$ cat src/rtl/uart_pkg.sv
`default_nettype none
// ============================================================================
//  Module      : uart_pkg
//  Description : Shared definitions for the UART receive peripheral: receive
//                FSM state encoding, register addresses and status bit
//                positions, plus the bit-period helper.
//  Revision    : 1.0 - initial release
// ============================================================================
package uart_pkg;

    typedef enum logic [2:0] {
        ST_IDLE      = 3'd0,
        ST_START     = 3'd1,
        ST_DATA      = 3'd2,
        ST_STOP      = 3'd3,
        ST_WAIT_HIGH = 3'd4
    } rx_state_t;

    localparam logic [3:0] UART_RX_DATA_ADDR = 4'd0;
    localparam logic [3:0] UART_RX_STAT_ADDR = 4'd1;

    localparam int UART_RX_STAT_VALID = 0;
    localparam int UART_RX_STAT_FULL  = 1;
    localparam int UART_RX_STAT_OVR   = 2;
    localparam int UART_RX_STAT_FERR  = 3;

    // Clock cycles per bit, rounded to nearest.
    function automatic int bit_cycles(input int clk_freq, input int baud_rate);
        return (clk_freq + baud_rate / 2) / baud_rate;
    endfunction

endpackage
`default_nettype wire

$ cat src/rtl/uart_rx_core.sv
`default_nettype none
// ============================================================================
//  Module      : uart_rx_core
//  Description : 8N1 serial receive engine. Synchronises RX, finds the start
//                edge, samples each bit at its middle and reports a complete
//                byte or a framing error with single-cycle strobes.
//  Ports       : CLK, RSTb      - clock, async active-low reset
//                i_rx           - raw serial input (asynchronous)
//                o_byte         - assembled byte, valid with o_byte_stb
//                o_byte_stb     - 1-cycle: good stop bit sampled
//                o_ferr_stb     - 1-cycle: stop bit sampled low
//  Revision    : 1.0 - initial release
// ============================================================================
module uart_rx_core #(
    parameter int CLK_FREQ  = 12000000,
    parameter int BAUD_RATE = 115200
) (
    input  logic       CLK,
    input  logic       RSTb,
    input  logic       i_rx,
    output logic [7:0] o_byte,
    output logic       o_byte_stb,
    output logic       o_ferr_stb
);
    import uart_pkg::*;

    localparam int          c_BIT_CYC   = bit_cycles(CLK_FREQ, BAUD_RATE);
    localparam int          c_HALF_CYC  = c_BIT_CYC / 2;
    localparam logic [15:0] c_BIT_LAST  = 16'(c_BIT_CYC - 1);
    localparam logic [15:0] c_HALF_LAST = 16'(c_HALF_CYC - 1);

    logic        r_rx_meta;
    logic        r_rx_s;
    rx_state_t   r_state, w_state_nxt;
    logic [15:0] r_cnt, w_cnt_nxt;
    logic [2:0]  r_idx, w_idx_nxt;
    logic [7:0]  r_data, w_data_nxt;

    // Two-flop synchroniser; resets to the idle (high) line level.
    always_ff @(posedge CLK or negedge RSTb) begin
        if (!RSTb) begin
            r_rx_meta <= 1'b1;
            r_rx_s    <= 1'b1;
        end else begin
            r_rx_meta <= i_rx;
            r_rx_s    <= r_rx_meta;
        end
    end

    always_ff @(posedge CLK or negedge RSTb) begin
        if (!RSTb) begin
            r_state <= ST_IDLE;
            r_cnt   <= '0;
            r_idx   <= '0;
            r_data  <= '0;
        end else begin
            r_state <= w_state_nxt;
            r_cnt   <= w_cnt_nxt;
            r_idx   <= w_idx_nxt;
            r_data  <= w_data_nxt;
        end
    end

    always_comb begin
        w_state_nxt = r_state;
        w_cnt_nxt   = r_cnt + 16'd1;
        w_idx_nxt   = r_idx;
        w_data_nxt  = r_data;
        o_byte_stb  = 1'b0;
        o_ferr_stb  = 1'b0;
        case (r_state)
            ST_IDLE: begin
                w_cnt_nxt = '0;
                w_idx_nxt = '0;
                if (!r_rx_s) w_state_nxt = ST_START;
            end
            ST_START: begin
                // Re-check the line at mid start bit to reject glitches.
                if (r_cnt == c_HALF_LAST) begin
                    w_cnt_nxt   = '0;
                    w_state_nxt = r_rx_s ? ST_IDLE : ST_DATA;
                end
            end
            ST_DATA: begin
                if (r_cnt == c_BIT_LAST) begin
                    w_cnt_nxt         = '0;
                    w_data_nxt[r_idx] = r_rx_s;
                    w_idx_nxt         = r_idx + 3'd1;
                    if (r_idx == 3'd7) w_state_nxt = ST_STOP;
                end
            end
            ST_STOP: begin
                if (r_cnt == c_BIT_LAST) begin
                    w_cnt_nxt = '0;
                    if (r_rx_s) begin
                        o_byte_stb  = 1'b1;
                        w_state_nxt = ST_IDLE;
                    end else begin
                        o_ferr_stb  = 1'b1;
                        w_state_nxt = ST_WAIT_HIGH;
                    end
                end
            end
            ST_WAIT_HIGH: begin
                // A held-low line (break) yields one error, not one per frame time.
                w_cnt_nxt = '0;
                if (r_rx_s) w_state_nxt = ST_IDLE;
            end
            default: begin
                w_cnt_nxt   = '0;
                w_state_nxt = ST_IDLE;
            end
        endcase
    end

    assign o_byte = r_data;

endmodule
`default_nettype wire

$ cat src/rtl/uart_receiver.sv
`default_nettype none
// ============================================================================
//  Module      : uart_receiver
//  Description : Memory-mapped 8N1 UART receive peripheral. Buffers received
//                bytes and exposes data plus sticky status on the CPU bus.
//                Build option UART_RX_FIFO_EN: when defined the buffer is a
//                FIFO_DEPTH-entry circular FIFO, otherwise a single holding
//                register.
//  Ports       : CLK, RSTb            - clock, async active-low reset
//                ADDRESS / DATA_OUT   - read select / combinational read data
//                                       (0: data head, 1: status)
//                RD                   - read strobe, pops at ADDRESS 0
//                WR_ADDRESS / DATA_IN / WR - status write-1-to-clear at 1
//                RX                   - serial input, idles high
//  Revision    : 1.0 - initial release
// ============================================================================
module uart_receiver #(
    parameter int CLK_FREQ   = 12000000,
    parameter int BAUD_RATE  = 115200,
    parameter int BITS       = 16,
    parameter int FIFO_DEPTH = 8
) (
    input  logic            CLK,
    input  logic            RSTb,
    input  logic [3:0]      ADDRESS,
    input  logic [3:0]      WR_ADDRESS,
    input  logic [BITS-1:0] DATA_IN,
    output logic [BITS-1:0] DATA_OUT,
    input  logic            WR,
    input  logic            RD,
    input  logic            RX
);
    import uart_pkg::*;

    logic [7:0] w_rx_byte;
    logic       w_byte_stb;
    logic       w_ferr_stb;
    logic       w_valid;
    logic       w_full;
    logic       w_pop;
    logic       w_push_ok;
    logic [7:0] w_head;
    logic       w_pop_req;
    logic       w_wr_stat;
    logic       r_ovr;
    logic       r_ferr;
    logic       w_unused_data;

    uart_rx_core #(
        .CLK_FREQ  (CLK_FREQ),
        .BAUD_RATE (BAUD_RATE)
    ) u_core (
        .CLK        (CLK),
        .RSTb       (RSTb),
        .i_rx       (RX),
        .o_byte     (w_rx_byte),
        .o_byte_stb (w_byte_stb),
        .o_ferr_stb (w_ferr_stb)
    );

    assign w_pop_req = RD && (ADDRESS == UART_RX_DATA_ADDR);
    assign w_pop     = w_pop_req && w_valid;
    // The pop is applied first, so a full buffer popped this cycle has room.
    assign w_push_ok = w_byte_stb && (!w_full || w_pop);

`ifdef UART_RX_FIFO_EN
    localparam int                 c_PTR_W = $clog2(FIFO_DEPTH);
    localparam logic [c_PTR_W:0]   c_DEPTH = (c_PTR_W + 1)'(FIFO_DEPTH);

    logic [7:0]         r_mem [FIFO_DEPTH];
    logic [c_PTR_W-1:0] r_wptr;
    logic [c_PTR_W-1:0] r_rptr;
    logic [c_PTR_W:0]   r_count;

    assign w_valid = (r_count != '0);
    assign w_full  = (r_count == c_DEPTH);
    assign w_head  = r_mem[r_rptr];

    // When full with a concurrent pop, wptr equals rptr: the outgoing head
    // is still read combinationally this cycle before being overwritten.
    always_ff @(posedge CLK) begin
        if (w_push_ok) r_mem[r_wptr] <= w_rx_byte;
    end

    always_ff @(posedge CLK or negedge RSTb) begin
        if (!RSTb) begin
            r_wptr  <= '0;
            r_rptr  <= '0;
            r_count <= '0;
        end else begin
            if (w_pop)     r_rptr <= r_rptr + 1'b1;
            if (w_push_ok) r_wptr <= r_wptr + 1'b1;
            case ({w_push_ok, w_pop})
                2'b10:   r_count <= r_count + 1'b1;
                2'b01:   r_count <= r_count - 1'b1;
                default: r_count <= r_count;
            endcase
        end
    end
`else
    localparam int c_unused_depth = FIFO_DEPTH;

    logic [7:0] r_hold;
    logic       r_full;

    assign w_valid = r_full;
    assign w_full  = r_full;
    assign w_head  = r_hold;

    always_ff @(posedge CLK or negedge RSTb) begin
        if (!RSTb) begin
            r_hold <= '0;
            r_full <= 1'b0;
        end else if (w_push_ok) begin
            r_hold <= w_rx_byte;
            r_full <= 1'b1;
        end else if (w_pop) begin
            r_full <= 1'b0;
        end
    end
`endif

    // Sticky flags: a hardware set in the same cycle as a clear wins.
    assign w_wr_stat = WR && (WR_ADDRESS == UART_RX_STAT_ADDR);

    always_ff @(posedge CLK or negedge RSTb) begin
        if (!RSTb) begin
            r_ovr  <= 1'b0;
            r_ferr <= 1'b0;
        end else begin
            r_ovr  <= (w_byte_stb && w_full && !w_pop) ||
                      (r_ovr && !(w_wr_stat && DATA_IN[UART_RX_STAT_OVR]));
            r_ferr <= w_ferr_stb ||
                      (r_ferr && !(w_wr_stat && DATA_IN[UART_RX_STAT_FERR]));
        end
    end

    always_comb begin
        DATA_OUT = '0;
        case (ADDRESS)
            UART_RX_DATA_ADDR: begin
                if (w_valid) DATA_OUT[7:0] = w_head;
            end
            UART_RX_STAT_ADDR: begin
                DATA_OUT[UART_RX_STAT_VALID] = w_valid;
                DATA_OUT[UART_RX_STAT_FULL]  = w_full;
                DATA_OUT[UART_RX_STAT_OVR]   = r_ovr;
                DATA_OUT[UART_RX_STAT_FERR]  = r_ferr;
            end
            default: ;
        endcase
    end

    assign w_unused_data = ^{DATA_IN[BITS-1:4], DATA_IN[1:0]};

endmodule
`default_nettype wire

$ cat config.mk
export PLATFORM = asap7
export DESIGN_NAME = uart_receiver
export DESIGN_NICKNAME = d
export VERILOG_FILES = /design/src/rtl/uart_pkg.sv /design/src/rtl/uart_rx_core.sv /design/src/rtl/uart_receiver.sv
export SDC_FILE = /design/constraint.sdc
export NUM_CORES = 1
export LEC_CHECK = 0
export ABC_AREA = 1
export BUFFER_PORTS_ARGS = -buffer_cell BUFx2_ASAP7_75t_R
export CORE_ASPECT_RATIO = 0.6
export CORE_UTILIZATION = 45
export CORNER = WC
export CTS_CLUSTER_DIAMETER = 25
export DETAILED_ROUTE_END_ITERATION = 7
export PLACE_DENSITY = 0.67
export SYNTH_ARGS = -nofsm -noshare
export SYNTH_HDL_FRONTEND = slang
export SYNTH_SLANG_ARGS = --single-unit
$ cat constraint.sdc
# times in ps, capacitances in fF
create_clock -name CLK -period 682 [get_ports CLK]
set_clock_uncertainty 10 [all_clocks]
set_input_delay 102.3 -clock CLK [delete_from_list [all_inputs] [get_ports CLK]]
set_output_delay 102.3 -clock CLK [all_outputs]
set_load 10 [all_outputs]
==> flow_summary.json, run 1 <==
{
  "avgSynthCellArea_um2": 0.135,
  "ys_seq_area_share_pct": 41.8,
  "r2r_setup_slack_ps": 196,
  "cts_buffer_depth": 2,
  "run_status": "finished clean",
  "stdcell_count": 405,
  "die_h_um": 9.21,
  "maxSlewViolCount": 0,
  "period_needed_ps": 486,
  "clockRootBuffer": "BUFx4",
  "cap_violations": 0,
  "worstHoldPathCells": 1,
  "track_usage_pct": 6.25,
  "finalHoldViolations": 0,
  "cts.repair.resized": 0,
  "avgRoutedWirePerCell_um": 1.58,
  "synth.most_common_cell": "INVx1",
  "crit_type": "reg2reg",
  "grt_overflow": 0,
  "hold_end": "u_core.r_rx_meta",
  "drt_iter0_markers": 34,
  "slew_headroom_pct": 25.4,
  "cp.required_ps": 724,
  "cts_made_buffers": 5,
  "cp_max_fo": 10,
  "start_util_pct": 46.4,
  "dr_wl_m3_um": 252,
  "fmax_mhz": 2060,
  "hold_path_startpoint": "RX",
  "dp_cells": 397,
  "synthTopCellsByArea": "DFFASRHQNx1 (42%), OAI21x1 (11%), NAND2x1 (7.4%)",
  "drc": 0,
  "ant_nets": 0,
  "firstDrtPassIters": 4,
  "cts_tree": "done",
  "finalSetupTns_ps": 0,
  "powerDensity_mw_per_mm2": 1850,
  "tightest_slew_ps": 239,
  "area_growth_pct": 11.5,
  "ys_ff_latch": 43,
  "nets": 381,
  "synth_top_area_share_pct": 41.8,
  "synth_cell_types": 34,
  "ys_top_cells_by_count": "INVx1 (44), DFFASRHQNx1 (43), OAI21x1 (37)",
  "hpwlAfterDp_um": 490,
  "cp-start-kind": "flip-flop",
  "core_area_um2": 84.2,
  "rows": 26,
  "antenna_cells": 0,
  "cp.arrival_ps": 528,
  "grt_start_max_net_pins": 34,
  "portBuffers": 22,
  "globalplace.congestion": 0.546,
  "timing.rr.end": "r_hold[4]",
  "end_kind": "flip-flop",
  "grt_pass1_wl_mm": 1.03,
  "cts_setup_buffers": 0,
  "ctsHoldBuffers": 0,
  "via_count": 2584,
  "netlist_area_um2": 39.0,
  "cts-htree-levels": 2,
  "postSynthCellCount": 290,
  "r2r_cells": 8,
  "io_pins": 45,
  "ys_warn_count": 1,
  "rr_startpoint": "u_core.r_state[2]",
  "dieWidth_um": 14.0,
  "die_area_um2": 129,
  "synth_top_cell_by_area": "DFFASRHQNx1",
  "routed-wl-m4_um": 53,
  "first_global_vias": 2146,
  "rsz0062_at_grt": "false",
  "cts.sinks": 43,
  "ir_worst_vdd_mv": 0.684,
  "hold_class": "in2reg",
  "path_clk_slew_ps": 38,
  "setup_viol": 0,
  "finalWirelength_um": 640,
  "finalCritPeriodShare_pct": 71.2,
  "wirelength_m2_um": 326,
  "leakage_nw": 468,
  "synthArstFlopShare_pct": 100,
  "viasPerCell": 6.38,
  "layout-drive-gt1-share_pct": 21.0,
  "clk_latency_ps": 82,
  "yosys_most_used_dff": "DFFASRHQNx1"
}
[where the power goes]
part / internal, W / switching, W / total, W
logic: 0.00000256 / 0.00000891 / 0.0000118
registers: 0.0000358 / 0.000000502 / 0.0000364
clock network: 0.0000125 / 0.0000195 / 0.0000320
[metal layers]
| layer | global-route usage [%] | vias up | share of wire [%] |
|---|---|---|---|
| M1 | - | 987 | - |
| M2 | 18.3 | 1470 | 51 |
| M3 | 9.12 | 112 | 39 |
| M4 | 2.48 | 15 | 8.3 |
| M5 | 1.20 | 0 | 1.3 |
| M6 | 0 | 0 | 0 |
| M7 | 0 | - | 0 |
[sequential cells by signal (all words and copies together), names as in the netlist]
register	count
u_core.r_cnt	16
u_core.r_idx	3
u_core.r_state	3
u_core.o_byte	8
u_core.r_rx_meta	1
r_full	1
u_core.r_rx_s	1
r_ovr	1
r_ferr	1
r_hold	8
[cells in the final DEF (no fill, tap or decap), types with 6 or more instances in the layout]
cell,instances
AO21x1,6
INVx1,44
AND2x2,11
AND3x1,20
TIELOx1,8
NOR2x1,19
OR3x1,7
DFFASRHQNx1,43
BUFx2,25
OA21x2,6
TIEHIx1,43
NAND2x1,33
OAI21x1,37
[how the worst max path moves through the flow]
stage | start | end | slack (ps) | depth (start not counted)
after global placement | u_core.r_cnt[12] | u_core.r_cnt[11] | 207 | 6
final | u_core.r_state[2] | r_hold[4] | 196 | 8
after detailed placement | u_core.r_cnt[12] | u_core.r_cnt[11] | 204 | 6
after global routing | u_core.r_state[2] | r_hold[7] | 181 | 8
after CTS | u_core.r_state[2] | r_hold[7] | 200 | 8
after floorplan | u_core.r_cnt[12] | u_core.r_cnt[12] | 251 | 8
[cell families after synthesis]
group,synth area share (%)
compound gates,17.0
simple gates,29.9
buf+inv,9.82
other cells,0.224
flops,41.8
xor+xnor,1.23
[critical path: stages, from the launching register on]
cell         delay (ps)
DFFASRHQNx1         126
INVx3                25
NOR2x1               31
AND3x1               52
INVx1                15
OR3x1                97
INVx2                33
NAND2x2              37
OAI21x1              25
[through the flow]
stage          setup WS (ps)  area [um^2]  util, %  power [W]  hold slack (ps)
6_report                 196         43.5     51.7  0.0000803             5.90
3_5_place_dp             204         42.8     50.8  0.0000493             58.2
3_3_place_gp             207         42.8     50.8  0.0000492             57.4
4_1_cts                  200         43.5     51.7  0.0000809             3.24
2_1_floorplan            251         41.2        -  0.0000470             49.5
5_1_grt                  181         43.5     51.7  0.0000833            0.513
[cell type report]
cell class	instances	area (um^2)
inverter	48	2.17
fill	490	40.6
tie	51	2.23
multi-input combinational	179	18.8
sequential	43	16.3
tap	52	1.52
clock buffer	6	0.583
timing repair buffer	24	1.75
clock inverter	2	0.146
Power figures use the tool's default switching activity.
==> run 2, diff against run 1 <==
- ABC_AREA: 1 -> 0
- PLACE_DENSITY: 0.67 -> 0.7
- clock period: 682 -> 400 ps (I/O delays scaled with it)
==> run 2 against run 1 <==
The run now ends with setup timing unresolved. Sequential share of layout area is 1.7 points lower. Highest routed layer unchanged. Sequential power up 84%. Cell area rose by 4.7%. Via count up 2.9%. Fmax up 7.7%.
==> flow_summary.json, run 2 <==
{
  "fmax_mhz": 2220,
  "via_count": 2659,
  "dieWidth_um": 13.2,
  "start_util_pct": 47.0,
  "netlist_area_um2": 34.1,
  "slew_headroom_pct": 52.4,
  "grt_pass1_wl_mm": 1.10,
  "ys_ff_latch": 43,
  "antenna_cells": 0,
  "crit_family": "simple AND/OR/NAND/NOR gates",
  "cp-startpoint": "u_core.r_cnt[7]",
  "synthTopCellsByArea": "DFFASRHQNx1 (48%), AOI21x1 (5.5%), AND2x2 (5.1%)",
  "cp_max_fo": 8,
  "pwr-share-seq_pct": 48.0,
  "grt_start_max_net_pins": 23,
  "synth_top_cell_by_area": "DFFASRHQNx1",
  "rows": 24,
  "firstDrtPassIters": 2,
  "rsz0062_at_grt": "true",
  "grt_overflow": 0,
  "fin_util_pct": 62.9,
  "top_register": "u_core.r_cnt",
  "nets": 393,
  "track_usage_pct": 7.39,
  "leakage_nw": 616,
  "run_status": "finished, violations left",
  "ys_warn_count": 1,
  "crit_type": "reg2reg",
  "p_sw_share_pct": 34.1,
  "crit_buf_inv": 2,
  "path_clk_slew_ps": 41,
  "synth_cell_types": 28,
  "crit_path_max_incr_delay_ps": 104,
  "maxSlewViolCount": 0,
  "ys_top_cells_by_count": "DFFASRHQNx1 (43), INVx1 (23), AND2x2 (20)",
  "cts.sinks": 43,
  "avgRoutedWirePerCell_um": 1.67,
  "pwr-share-comb_pct": 11.5,
  "final_area_um2": 45.5,
  "synthArstFlopShare_pct": 100,
  "portBuffers": 22,
  "final_common_cell": "BUFx2",
  "r2r_setup_slack_ps": -51,
  "cp-start-kind": "flip-flop",
  "clock_power_share_pct": 40.6,
  "setup_viol": 38,
  "hpwlAfterDp_um": 521,
  "cp.depth": 7,
  "cts_buffer_depth": 2,
  "p_sw_w": 0.0000477,
  "endpoint": "r_hold[6]",
  "finalHoldViolations": 0,
  "layout_common_cells": "BUFx2 (53), DFFASRHQNx1 (43), TIEHIx1 (43)",
  "ys_seq_area_share_pct": 47.8,
  "timing.rr.end": "r_hold[6]",
  "drc": 0,
  "globalplace.congestion": 0.553,
  "core_area_um2": 72.4,
  "first_global_vias": 2326,
  "fillers": 378,
  "die_area_um2": 116,
  "area_growth_pct": 33.7,
  "powerDensity_mw_per_mm2": 3070,
  "avgSynthCellArea_um2": 0.144,
  "clockRootBuffer": "BUFx4",
  "use_m2_pct": 19.9,
  "cp.required_ps": 445,
  "clk_latency_ps": 83,
  "busiest_layer": "M2",
  "die_h_um": 8.74,
  "viasPerCell": 6.44,
  "cap_violations": 0,
  "setup_slack_ps": -51.0,
  "cts_made_buffers": 5,
  "finalWirelength_um": 690,
  "yosys_most_used_dff": "DFFASRHQNx1",
  "io_pins": 45,
  "synth.most_common_cell": "DFFASRHQNx1",
  "rr_startpoint": "u_core.r_cnt[7]",
  "drt_iter0_markers": 82,
  "cts-htree-levels": 2,
  "ant_nets": 0,
  "placed_cell_area_um2": 41.9,
  "r2r_cells": 7,
  "ir_worst_vdd_mv": 1.56,
  "cts_tree": "done",
  "tightest_slew_ps": 152,
  "hold_class": "in2async",
  "crit_chain": "BUFx3, AND4x2, BUFx3, NAND3x1, OR5x2, AND2x2, AOI21x1",
  "cp.arrival_ps": 496,
  "layout-drive-gt1-share_pct": 39.5,
  "grt_use_m3_pct": 12.3,
  "violations": "setup timing",
  "synth_top_area_share_pct": 47.8,
  "postSynthCellCount": 236,
  "p_int_w": 0.0000915,
  "largest_reg_flops": 16,
  "period_needed_ps": 451,
  "end_kind": "flip-flop",
  "cpMostUsedCell": "BUFx3",
  "finalCritPeriodShare_pct": 113,
  "grt_use_m4_pct": 2.52,
  "holdWs_ps": 5.87,
  "pre_cts_ws_ps": -56.6,
  "slowest_stage": "OR5x2"
}
[run 2: cell types whose count changed in the layout (fill, tap and decap cells not counted), moves of 8 or more]
cell | before | now
AND2x4 | 0 | 8
AOI21x1 | 5 | 16
BUFx2 | 25 | 53
BUFx3 | 0 | 20
INVx1 | 44 | 23
NAND2x1 | 33 | 15
OAI21x1 | 37 | 4
[run 2: final cells by class]
| cell class | instances | area [um^2] | area share [%] |
|---|---|---|---|
| Sequential cell | 43 | 16.3 | 35.8 |
| Tap cell | 48 | 1.40 | 3.07 |
| Clock inverter | 3 | 0.292 | 0.640 |
| Multi-Input combinational cell | 157 | 16.8 | 36.9 |
| Tie cell | 51 | 2.23 | 4.90 |
| Inverter | 23 | 1.01 | 2.21 |
| Clock buffer | 5 | 0.510 | 1.12 |
| Timing Repair Buffer | 83 | 6.98 | 15.3 |
[run 2: worst min-delay path by stage]
stage	startpoint	end	slack, ps
2_1_floorplan	RSTb	u_core.r_rx_meta	7
3_3_place_gp	RX	u_core.r_rx_meta	57
3_5_place_dp	RX	u_core.r_rx_meta	57
4_1_cts	DATA_IN[3]	r_ferr	1
5_1_grt	RSTb	u_core.r_cnt[0]	9
6_report	RSTb	u_core.r_cnt[14]	6
[run 2: per-stage QoR]
stage	TNS [ps]	cells	total power (W)
6_report	-1495	413	0.000140
3_3_place_gp	-1326	388	0.0000842
5_1_grt	-1808	413	0.000144
2_1_floorplan	-714	285	0.0000800
4_1_cts	-1231	410	0.000140
3_5_place_dp	-1216	388	0.0000843
[run 2: worst register-to-register path, stage by stage (launching register included)]
cell         delay (ps)
DFFASRHQNx1         101
BUFx3                35
AND4x2               54
BUFx3                31
NAND3x1              20
OR5x2               104
AND2x2               50
AOI21x1              17
[run 2: power groups by stage]
| stage | logic, W | clock network, W | registers, W |
|---|---|---|---|
| after floorplan | 0.0000110 | 0 | 0.0000690 |
| after global placement | 0.0000150 | 0 | 0.0000692 |
| after detailed placement | 0.0000151 | 0 | 0.0000692 |
| after CTS | 0.0000157 | 0.0000574 | 0.0000671 |
| after global routing | 0.0000169 | 0.0000604 | 0.0000671 |
| final | 0.0000160 | 0.0000567 | 0.0000670 |
[run 2: layer usage]
layer  vias up  share of wire [%]  routed length [um]
M2        1439                 43                 297
M1        1012                  -                   -
M3         189                 43                 299
M5           0                2.0                  14
M4          19                 11                  79
M7           -                  0                   0
M6           0                  0                   0
[run 2: what timing repair did]
| action | 4_1_cts | 5_1_grt |
|---|---|---|
| setup buffers | 9 | 2 |
| hold endpoints to repair | 21 | 1 |
| gates cloned | 1 | 0 |
| hold buffers | 4 | 1 |
| setup endpoints to repair | 46 | 46 |
| pin swaps | 22 | 6 |
| resized for setup | 19 | 23 |
[run 2: cell families after synthesis]
group	count (synthesis)	share of synthesized area [%]
buffers and inverters	35	5.73
XOR/XNOR	5	2.35
AND/OR/NAND/NOR	112	31.0
other	2	0.257
flip-flops	43	47.8
AO/OA/AOI/OAI	39	12.8
==> run 3, diff against run 2 <==
- ABC_AREA: 0 -> 1
- PLACE_DENSITY: 0.7 -> 0.69
==> run 3 against run 2 <==
Count of clock-buffer cells in the layout rose by 1. Sequential power fell by 7.2%. Combinational power rose by 32%. Clock power fell by 5.1%. Via count rose by 1.8%. Sequential share of layout area fell by 2.5 points. Final cell count rose by 12%. Sequential cell count did not move. Core utilization fell by 4.7 points. Global-route usage fell by 0.59 points. The run now ends clean. Worst setup slack improved by 52 ps. Die area rose by 12%.
==> flow_summary.json, run 3 (same netlist as run 1, synthesis figures left out) <==
{
  "run_status": "finished clean",
  "rsz0062_at_grt": "true",
  "cts-htree-levels": 2,
  "cts_buffer_depth": 2,
  "clockRootBuffer": "BUFx4",
  "drc": 0,
  "layout_common_cells": "BUFx2 (62), INVx1 (43), DFFASRHQNx1 (43), TIEHIx1 (43), OAI21x1 (37)",
  "track_usage_pct": 6.79,
  "routed-wl-m4_um": 57,
  "die_h_um": 9.21,
  "cp-start-kind": "flip-flop",
  "avgRoutedWirePerCell_um": 1.49,
  "multiInputGateArea_um2": 19.3,
  "dieWidth_um": 14.0,
  "finalWirelength_um": 685,
  "dr_wl_m3_um": 292,
  "hold_class": "in2async",
  "viasPerCell": 5.87,
  "cap_violations": 0,
  "ir_worst_vdd_mv": 1.22,
  "cts_made_buffers": 5,
  "first_global_vias": 2520,
  "path_clk_slew_ps": 38,
  "setup_viol": 0,
  "nets": 437,
  "rows": 26,
  "fillers": 475,
  "hpwlAfterDp_um": 541,
  "maxSlewViolCount": 0,
  "slew_headroom_pct": 48.0,
  "cts.sinks": 43,
  "portBuffers": 22,
  "tightest_slew_ps": 167,
  "finalHoldViolations": 0,
  "total_power_w": 0.000137,
  "clk_latency_ps": 82,
  "io_pins": 45,
  "period_needed_ps": 399,
  "stdcell_count": 461,
  "finalCritPeriodShare_pct": 99.6,
  "die_area_um2": 129,
  "cp_max_fo": 12,
  "final_common_cell": "BUFx2",
  "final_area_um2": 48.9,
  "regArea_um2": 16.3,
  "dp_cells": 439,
  "ant_nets": 0,
  "cts_tree": "done",
  "placed_cell_area_um2": 46.3,
  "layout-drive-gt1-share_pct": 34.0,
  "top_register": "u_core.r_cnt",
  "grt_pass1_wl_mm": 1.13,
  "globalplace.congestion": 0.550,
  "grt_start_max_net_pins": 25,
  "powerDensity_mw_per_mm2": 2800,
  "antenna_cells": 0,
  "crit_type": "reg2reg",
  "cp.arrival_ps": 442,
  "wirelength_m2_um": 325,
  "end_kind": "flip-flop",
  "via_count": 2707,
  "largest_reg_flops": 16,
  "cp.required_ps": 443,
  "fmax_mhz": 2510,
  "area_growth_pct": 25.4,
  "start_util_pct": 46.4,
  "leakage_nw": 614,
  "drt_iter0_markers": 78,
  "fin_util_pct": 58.1,
  "firstDrtPassIters": 2,
  "grt_overflow": 0,
  "core_area_um2": 84.2
}
run 3: critical path: stages (launching register included):
cell and delay, ps:
DFFASRHQNx1 105, BUFx3 41, NAND2x1 18, NOR2x1 26, NAND2x1 25, OAI21x1 31
NAND2x2 32, BUFx6f 39, AND3x1 41
run 3: per-stage QoR:
step,setup TNS (ps),hold WS (ps),setup slack [ps]
finish,0,11.3,1.42
global placement,0,56.8,2.45
detailed placement,-5.79,57.1,-2.79
global route,-152,11.5,-15.2
CTS,-4.51,13.1,-3.82
floorplan,-230,7.16,-27.7
run 3: area by class of cell:
class,instances,area share [%]
Clock inverter,2,0.298
Sequential cell,43,33.3
Clock buffer,6,1.19
Timing Repair Buffer,80,13.6
Inverter,48,4.50
Tie cell,51,4.56
Tap cell,52,3.10
Multi-Input combinational cell,179,39.5
run 3: power breakdown:
| part | total (W) | switching (W) | internal (W) |
|---|---|---|---|
| combinational | 0.0000211 | 0.0000154 | 0.00000524 |
| clock | 0.0000538 | 0.0000325 | 0.0000213 |
| sequential | 0.0000622 | 0.00000106 | 0.0000611 |
| total | 0.000137 | 0.0000489 | 0.0000876 |
run 3: worst paths after layout:
path                                    end  slack [ps]              from  depth (start not counted)
hold reg to reg               u_core.r_rx_s          56  u_core.r_rx_meta                          1
setup reg to reg            u_core.r_cnt[1]           1   u_core.r_cnt[2]                          8
max in group asynchronous   u_core.r_idx[0]         245              RSTb                          3
hold / removal              u_core.r_cnt[8]          11              RSTb                          2
setup / recovery            u_core.r_cnt[1]           1   u_core.r_cnt[2]                          8
min in group CLK           u_core.r_rx_meta          16                RX                          3
run 3: metal layers:
metal  share of wire [%]  vias to the layer above  track usage (%)
M7                     0                        -                0
M6                     0                        0                0
M5                   1.5                        0             1.30
M4                   8.3                       13             2.63
M3                    43                      114             11.4
M2                    47                     1482             18.1
M1                     -                     1098                -
run 3: repair_timing:
action                                 CTS  global route
resized for setup                        6            19
setup buffers                            5             4
setup endpoints to repair               17            36
pin swaps                                5             4
endpoints found under the hold margin   23             0
hold buffers                             5             0
